$ cat config.mk
export PLATFORM = asap7
export DESIGN_NAME = stream_join_n
export DESIGN_NICKNAME = d
export VERILOG_FILES = /design/src/rtl/stream_join_n.sv
export SDC_FILE = /design/constraint.sdc
export NUM_CORES = 1
export LEC_CHECK = 0
export BUFFER_PORTS_ARGS = -buffer_cell BUFx2_ASAP7_75t_R
export CORE_AREA = 1 1 10.9 8.1
export CORNER = TC
export CTS_CLUSTER_DIAMETER = 10
export DETAILED_ROUTE_END_ITERATION = 12
export DIE_AREA = 0 0 11.9 9.1
export PLACE_DENSITY_LB_ADDON = 0.25
export SYNTH_ARGS = -nofsm -noshare
export SYNTH_HDL_FRONTEND = slang
export SYNTH_SLANG_ARGS = --single-unit
$ cat constraint.sdc
# times in ps, capacitances in fF
create_clock -name clk -period 380 [get_ports clk]
set_input_delay 57 -clock clk [delete_from_list [all_inputs] [get_ports clk]]
set_output_delay 57 -clock clk [all_outputs]
set_load 5 [all_outputs]
$ cat src/rtl/stream_join_n.sv
// N-channel stream join: each channel buffers into its own FIFO, and one beat per
// enabled channel is popped together into a registered, zero-filled output word.
module stream_join_n #(
    parameter int NUM_CH       = 2,
    parameter int DATA_WIDTH   = 8,
    parameter int FIFO_ADDR_SZ = 1,
    parameter int OUT_WIDTH    = NUM_CH * DATA_WIDTH
) (
    input  logic                                 clk,
    input  logic                                 reset_n,
    input  logic [NUM_CH-1:0]                    i_valid,
    output logic [NUM_CH-1:0]                    i_ready,
    input  logic [NUM_CH*DATA_WIDTH-1:0]         i_data,
    input  logic [NUM_CH-1:0]                    i_ch_mask,
    input  logic                                 i_clear,
    output logic                                 o_valid,
    input  logic                                 o_ready,
    output logic [OUT_WIDTH-1:0]                 o_data,
    output logic [NUM_CH*(FIFO_ADDR_SZ+1)-1:0]   o_level,
    output logic                                 o_skew_err
);

    localparam int                    DEPTH    = 1 << FIFO_ADDR_SZ;
    localparam int                    LW       = FIFO_ADDR_SZ + 1;
    localparam logic [LW-1:0]         FULL_CNT = LW'(DEPTH);
    localparam logic [LW-1:0]         CNT_ONE  = LW'(1);
    localparam logic [FIFO_ADDR_SZ-1:0] PTR_ONE = FIFO_ADDR_SZ'(1);

    logic [NUM_CH-1:0]     full;
    logic [NUM_CH-1:0]     empty;
    logic [NUM_CH-1:0]     wr_en;
    logic [NUM_CH-1:0]     rd_en;
    logic [DATA_WIDTH-1:0] head [NUM_CH];
    logic [OUT_WIDTH-1:0]  joined;
    logic                  all_ok;
    logic                  fire;
    logic                  skew_now;

    assign i_ready  = ~full;
    assign all_ok   = (|i_ch_mask) && ((i_ch_mask & empty) == '0);
    assign fire     = all_ok && (!o_valid || o_ready) && !i_clear;
    // A full FIFO can never be empty, so any hit on both terms involves two distinct channels.
    assign skew_now = (|(i_ch_mask & full)) && (|(i_ch_mask & empty));

    for (genvar c = 0; c < NUM_CH; c++) begin : g_ch
        logic [DATA_WIDTH-1:0]   mem [DEPTH];
        logic [FIFO_ADDR_SZ-1:0] wr_ptr;
        logic [FIFO_ADDR_SZ-1:0] rd_ptr;
        logic [LW-1:0]           count;

        assign full[c]  = (count == FULL_CNT);
        assign empty[c] = (count == '0);
        assign wr_en[c] = i_valid[c] && !full[c] && !i_clear;
        assign rd_en[c] = fire && i_ch_mask[c];
        assign head[c]  = mem[rd_ptr];
        assign o_level[c*LW +: LW] = count;

        always_ff @(posedge clk) begin
            if (wr_en[c]) mem[wr_ptr] <= i_data[c*DATA_WIDTH +: DATA_WIDTH];
        end

        always_ff @(posedge clk or negedge reset_n) begin
            if (!reset_n) begin
                wr_ptr <= '0;
                rd_ptr <= '0;
                count  <= '0;
            end else if (i_clear) begin
                wr_ptr <= '0;
                rd_ptr <= '0;
                count  <= '0;
            end else begin
                if (wr_en[c]) wr_ptr <= wr_ptr + PTR_ONE;
                if (rd_en[c]) rd_ptr <= rd_ptr + PTR_ONE;
                case ({wr_en[c], rd_en[c]})
                    2'b10:   count <= count + CNT_ONE;
                    2'b01:   count <= count - CNT_ONE;
                    default: count <= count;
                endcase
            end
        end
    end

    // Masked slots are zero in the joined word.
    always_comb begin
        joined = '0;
        for (int c = 0; c < NUM_CH; c++) begin
            if (i_ch_mask[c]) joined[c*DATA_WIDTH +: DATA_WIDTH] = head[c];
        end
    end

    always_ff @(posedge clk or negedge reset_n) begin
        if (!reset_n) begin
            o_valid    <= 1'b0;
            o_data     <= '0;
            o_skew_err <= 1'b0;
        end else if (i_clear) begin
            o_valid    <= 1'b0;
            o_data     <= '0;
            o_skew_err <= 1'b0;
        end else begin
            if (fire) begin
                o_valid <= 1'b1;
                o_data  <= joined;
            end else if (o_ready) begin
                o_valid <= 1'b0;
                o_data  <= '0;
            end
            if (skew_now) o_skew_err <= 1'b1;
        end
    end

endmodule

==> impl_metrics.toml, run 1 <==
[setup_path]
path_class = "reg2reg"
slowest_stage = "DFFASRHQNx1"
max_stage_delay_ps = 87
path_max_fanout = 12
end_kind = "register"
worstRegToRegCells = 4
required_ps = 424
crit_chain = "AO33x2, OR4x2, XNOR2x2, AND2x2"
cp-start-kind = "register"
worst_ep_arrival_time_ps = 342

[timing]
hold_violations = 0
worst_slack_ps = 81.1
setup_viol = 0
slew_viol_final = 0
rsz0062_at_grt = "no"
holdWs_ps = 3.20
skew_ps = 5.95
fin_crit_ps = 299
worst_pin_slew_ps = 120
fin_crit_sh_pct = 78.7
max_freq_mhz = 3350
tns_ps = 0
slew_headroom_pct = 62.6

[logic_synthesis]
synthCells = 300
ys_types = 27
synth_warnings = 1
synthFlopType = "DFFHQNx1"
synth-seq-area-share_pct = 47.6
avgSynthCellArea_um2 = 0.134
yosys.area.top_type = "DFFASRHQNx1"
synth_seq_cells = 58
synth.area.top_cells = "DFFASRHQNx1 24%, DFFHQNx1 23%, AO21x1 12%"
syn_area_um2 = 40.3
ys_async_sr_fraction_pct = 44.8
synth_top_area_share_pct = 24.5

[placed_design]
dpl_worst_slack_ps = 89.8
placed_cell_area_um2 = 44.7
port_buffers = 47
place.detailed.hpwl_um = 505
routabilityCongestion = 0.543

[pwr]
p_clk_share_pct = 23.6
powerDensity_nw_per_um2 = 10700
swShare_pct = 32.7
p_sw_mw = 0.161
sequentialPowerShare_pct = 47.6
p_leak_nw = 33.4
comb_power_share_pct = 28.7
finalPower_mw = 0.493
p_int_mw = 0.332
peakVddDrop_v = 0.00283

[final_layout]
syn2layout_area_growth_pct = 14.3
fin_nets = 394
final_area_um2 = 46.1
fill_cells = 380
antenna_cells = 0
drive_gt1_share_pct = 28.3

[die]
die_w_um = 11.9
rows = 26
io_pins = 48
dieArea_um2 = 108
core_area_um2 = 69.0
initial_utilization_pct = 58.4
die_height_um = 9.10

[clock_network]
cts_resized = 0
cts_buffers = 9
postCtsSetupRepairBufs = 0
clk_pin_slew_ps = 31
cts_tree = "done"
cts_hold_buf = 0
cts.sinks = 58
clockBufferDepth = 2
h-tree-depth = 3
root_buffer = "BUFx2"
insertion_delay_ps = 62

[detailed_routing]
avgViaCountPerCell = 6.42
post_drt_wl_per_cell_um = 1.59
wl_um = 681
dr_total_vias = 2741
ant_nets = 0
drc = 0
drt_pre_antenna_iters = 3
drt_iter0_drc = 93

[hold_path]
hp-class = "in2async"

[flow_run]
drv_cap = 0

[run_status]
status = "finished clean"

[global_routing]
grt_pass1_wl_um = 1110
grt_max_degree = 27
overflow = 0
grt_busiest_layer = "M2"
grt_use_total_pct = 8.24
grt_pass1_vias = 2483
m2_usage_pct = 19.7
use_m4_pct = 4.52
m3_usage_pct = 14.1
## sequential cells by signal, summed over array words and instances (netlist names)
name and cells:
o_skew_err 1, o_valid 1, g_ch.rd_ptr 2, o_data 16, g_ch.count 4, g_ch.wr_ptr 2
g_ch.mem 32
## layer usage
metal	part of all wire (%)	wire length, µm
M4	14	92
M3	44	298
M7	0	0
M5	3.4	23
M6	0	0
M2	39	266
## cell usage in the layout (no fill, tap or decap)
master       synthesis  routed
BUFx2                6      57
DFFASRHQNx1         26      26
AND4x1               2       2
NAND2x1              6       6
TIEHIx1              1      26
NAND2x2              1       1
OA211x2              2       2
AO32x1               1       1
AND3x1              36      36
INVx1               62      62
NAND3x1              2       2
OAI22x1             17      17
OR4x2                2       2
AOI221x1             2       2
AO21x1              53      53
OR3x1                1       1
BUFx10               0       1
OA21x2               2       2
BUFx3                2       2
INVx2                1       1
NOR2x1               3       3
XNOR2x2              6       6
BUFx8                0       1
AND2x2              25      25
AO33x2               2       2
DFFHQNx1            32      32
INVx3                0       4
## power groups by stage
stage	logic (mW)	registers, mW	clock network [mW]
floorplan	0.129	0.235	0
global placement	0.140	0.241	0
detailed placement	0.141	0.241	0
CTS	0.142	0.235	0.118
global route	0.148	0.238	0.123
finish	0.142	0.235	0.117
## path summary, 6_finish.rpt
check                                      start                 to  slack [ps]
worst max-delay path            g_ch[0].count[1]     g_ch[1].rd_ptr          81
worst min-delay path                     reset_n          o_data[4]           3
worst max register to register  g_ch[0].count[1]     g_ch[1].rd_ptr          81
worst min register to register         o_data[2]          o_data[2]          56
max in group asynchronous                reset_n   g_ch[1].count[0]         340
min in group clk                       i_data[2]  g_ch[0].mem[1][2]          25
## worst max-delay path, delay by kind of cell (launching register included)
kind	cells	cell delay [ps]
DFF	1	87
xor gates and xnor gates	1	40
AOI/OAI and AO/OA	1	59
and+or+nand+nor	2	93
## layout make-up
class | instances | area [µm²] | share of cell area [%]
Clock inverter | 4 | 0.292 | 0.633
Multi-Input combinational cell | 163 | 16.4 | 35.7
Sequential cell | 58 | 19.2 | 41.7
Inverter | 63 | 2.77 | 6.01
Timing Repair Buffer | 49 | 3.60 | 7.82
Tie cell | 26 | 1.14 | 2.47
Tap cell | 52 | 1.52 | 3.29
Clock buffer | 12 | 1.11 | 2.41
## stage by stage
stage | util [%] | instances
after CTS | 66.8 | 427
after floorplan | - | 325
after global placement | 64.7 | 411
final | 66.8 | 427
after global routing | 66.8 | 427
after detailed placement | 64.7 | 411
## synthesized netlist by cell type, types with 3 or more instances
| library cell | instances |
|---|---|
| BUFx6f | 4 |
| XNOR2x2 | 6 |
| AND3x1 | 36 |
| AO21x1 | 53 |
| DFFHQNx1 | 32 |
| NAND2x1 | 6 |
| AND2x2 | 25 |
| DFFASRHQNx1 | 26 |
| OAI22x1 | 17 |
| INVx1 | 62 |
| BUFx2 | 6 |
| NOR2x1 | 3 |
## kinds of logic after synthesis
logic type | synth area share (%)
XOR/XNOR | 2.39
AND/OR/NAND/NOR | 17.7
buffers and inverters | 11.4
other | 0.109
flip-flops | 47.6
AO/OA/AOI/OAI | 20.8
Note: power is estimated with default switching activity, not from simulation.
==> run 2, diff against run 1 <==
CORE_AREA = 1 1 11.2 8.4   (was 1 1 10.9 8.1)
DIE_AREA = 0 0 12.2 9.4   (was 0 0 11.9 9.1)
clock period = 280 ps   (was 380 ps; I/O delays follow)
==> run 2 against run 1 <==
Compared with the run above: non-clock buffer count rose by 10; sequential cell count did not move; register-to-register slack got worse by 63 ps; critical endpoint is now i_ready[0]; sequential share of layout area fell by 1.3 points; clock power rose by 79%; core utilization fell by 2.5 points; highest routed layer unchanged.
==> impl_metrics.toml, run 2 (same netlist as run 1, synthesis figures left out) <==
[final_layout]
drive_gt1_share_pct = 30.1
largest_reg_flops = 32
layout_commonest_cell = "INVx1"
fin_nets = 404
mostFrequentLayoutCells = "62 x INVx1, 58 x BUFx2, 53 x AO21x1"
largest-register = "g_ch.mem"
syn2layout_area_growth_pct = 18.0
antenna_cells = 0
reg.largest.list = "g_ch.mem x32, o_data x16, g_ch.count x4"

[setup_path]
required_ps = 238
r2r-end = "g_ch[0].mem[1][7]"
path_max_fanout = 6
regToRegStartpoint = "g_ch[0].count[0]"
cp-start-kind = "register"
end_kind = "primary output"
worstRegToRegCells = 5
r2r_slack_ps = 18
path_class = "reg2out"
worst_ep_arrival_time_ps = 223

[global_routing]
grt_use_total_pct = 7.74
grt_max_degree = 27
grt_pass1_wl_um = 1150
overflow = 0
grt_pass1_vias = 2608

[pwr]
swShare_pct = 30.8
p_clk_share_pct = 28.8
comb_power_share_pct = 27.7
sequentialPowerShare_pct = 43.5
peakVddDrop_v = 0.00419
p_int_mw = 0.502
powerDensity_nw_per_um2 = 15300
p_sw_mw = 0.223
finalPower_mw = 0.725
p_leak_nw = 35.8

[clock_network]
cts.sinks = 58
cts_resized = 0
clockBufferDepth = 2
cts_hold_buf = 1
root_buffer = "BUFx2"
insertion_delay_ps = 62
postCtsSetupRepairBufs = 0
clk_pin_slew_ps = 32
h-tree-depth = 3
cts_tree = "done"
cts_buffers = 9

[detailed_routing]
ant_nets = 0
wl_um = 686
avgViaCountPerCell = 6.34
drt_pre_antenna_iters = 2
drc = 0
dr_total_vias = 2782
post_drt_wl_per_cell_um = 1.56
drt_iter0_drc = 72

[timing]
slew_headroom_pct = 63.0
hold_violations = 0
max_freq_mhz = 3770
rsz0062_at_grt = "no"
tns_ps = 0
slew_viol_final = 0
skew_ps = 5.14
setup_viol = 0
fin_crit_ps = 265
worst_pin_slew_ps = 119
fin_crit_sh_pct = 94.7

[placed_design]
place.detailed.hpwl_um = 527
port_buffers = 47
routabilityCongestion = 0.549

[flow_run]
drv_cap = 0

[die]
rows = 27
die_height_um = 9.40
io_pins = 48
die_w_um = 12.2
core_area_um2 = 74.0
dieArea_um2 = 115
initial_utilization_pct = 54.4

[run_status]
status = "finished clean"

[hold_path]
hp-class = "in2async"
==> run 2: cell types whose count changed in the layout (fill, tap and decap cells not counted) <==
cell / delta
BUFx3: +8
BUFx2: +1
BUFx24: +1
INVx3: -2
BUFx10: +1
BUFx6f: +1
==> run 2: how the worst max path moves through the flow <==
| stage | startpoint | endpoint | slack (ps) | depth (start not counted) |
|---|---|---|---|---|
| final | g_ch[0].count[1] | i_ready[0] | 15 | 4 |
| after global placement | i_ch_mask[1] | o_data[4] | 24 | 5 |
| after floorplan | g_ch[0].count[0] | g_ch[0].count[1] | 17 | 6 |
| after CTS | g_ch[0].count[1] | i_ready[0] | 14 | 4 |
| after global routing | g_ch[0].count[1] | i_ready[0] | 2 | 4 |
| after detailed placement | i_ch_mask[1] | o_data[11] | 24 | 5 |
==> run 2: routing by layer <==
metal | wire [µm] | track usage [%] | vias up
M6 | 0 | 0 | 0
M7 | 0 | 0 | -
M2 | 291 | 18.1 | 1488
M4 | 66 | 3.75 | 34
M3 | 300 | 13.6 | 145
M1 | - | - | 1115
M5 | 28 | 2.73 | 0
==> run 2: metrics by stage <==
| step | instances | utilization (%) | hold slack (ps) | instance area (µm²) | setup slack [ps] |
|---|---|---|---|---|---|
| after floorplan | 325 | - | 20.8 | 41.4 | 17.4 |
| after global placement | 422 | 61.6 | 56.8 | 45.6 | 24.1 |
| after detailed placement | 422 | 61.6 | 57.4 | 45.6 | 23.7 |
| after CTS | 439 | 64.2 | 7.67 | 47.5 | 14.3 |
| after global routing | 439 | 64.2 | 3.48 | 47.5 | 2.45 |
| final | 439 | 64.2 | 5.57 | 47.5 | 14.9 |
==> run 2: power groups by stage <==
| stage | clock, mW | combinational [mW] | sequential [mW] |
|---|---|---|---|
| global placement | 0 | 0.198 | 0.324 |
| detailed placement | 0 | 0.200 | 0.324 |
| finish | 0.209 | 0.201 | 0.315 |
| floorplan | 0 | 0.175 | 0.319 |
| global route | 0.217 | 0.210 | 0.319 |
| CTS | 0.209 | 0.201 | 0.316 |
==> run 2: final cells by class <==
cell class	instances	area [µm²]
Inverter	63	2.77
Clock inverter	2	0.146
Sequential cell	58	19.2
Timing Repair Buffer	59	4.52
Tie cell	26	1.14
Multi-Input combinational cell	163	16.4
Clock buffer	14	1.75
Fill cell	397	26.5
Tap cell	54	1.57
==> run 2: critical path, cell delays in order, from the launching register on <==
cell,delay (ps)
DFFASRHQNx1,67
BUFx3,30
INVx1,23
NAND2x1,12
BUFx2,28
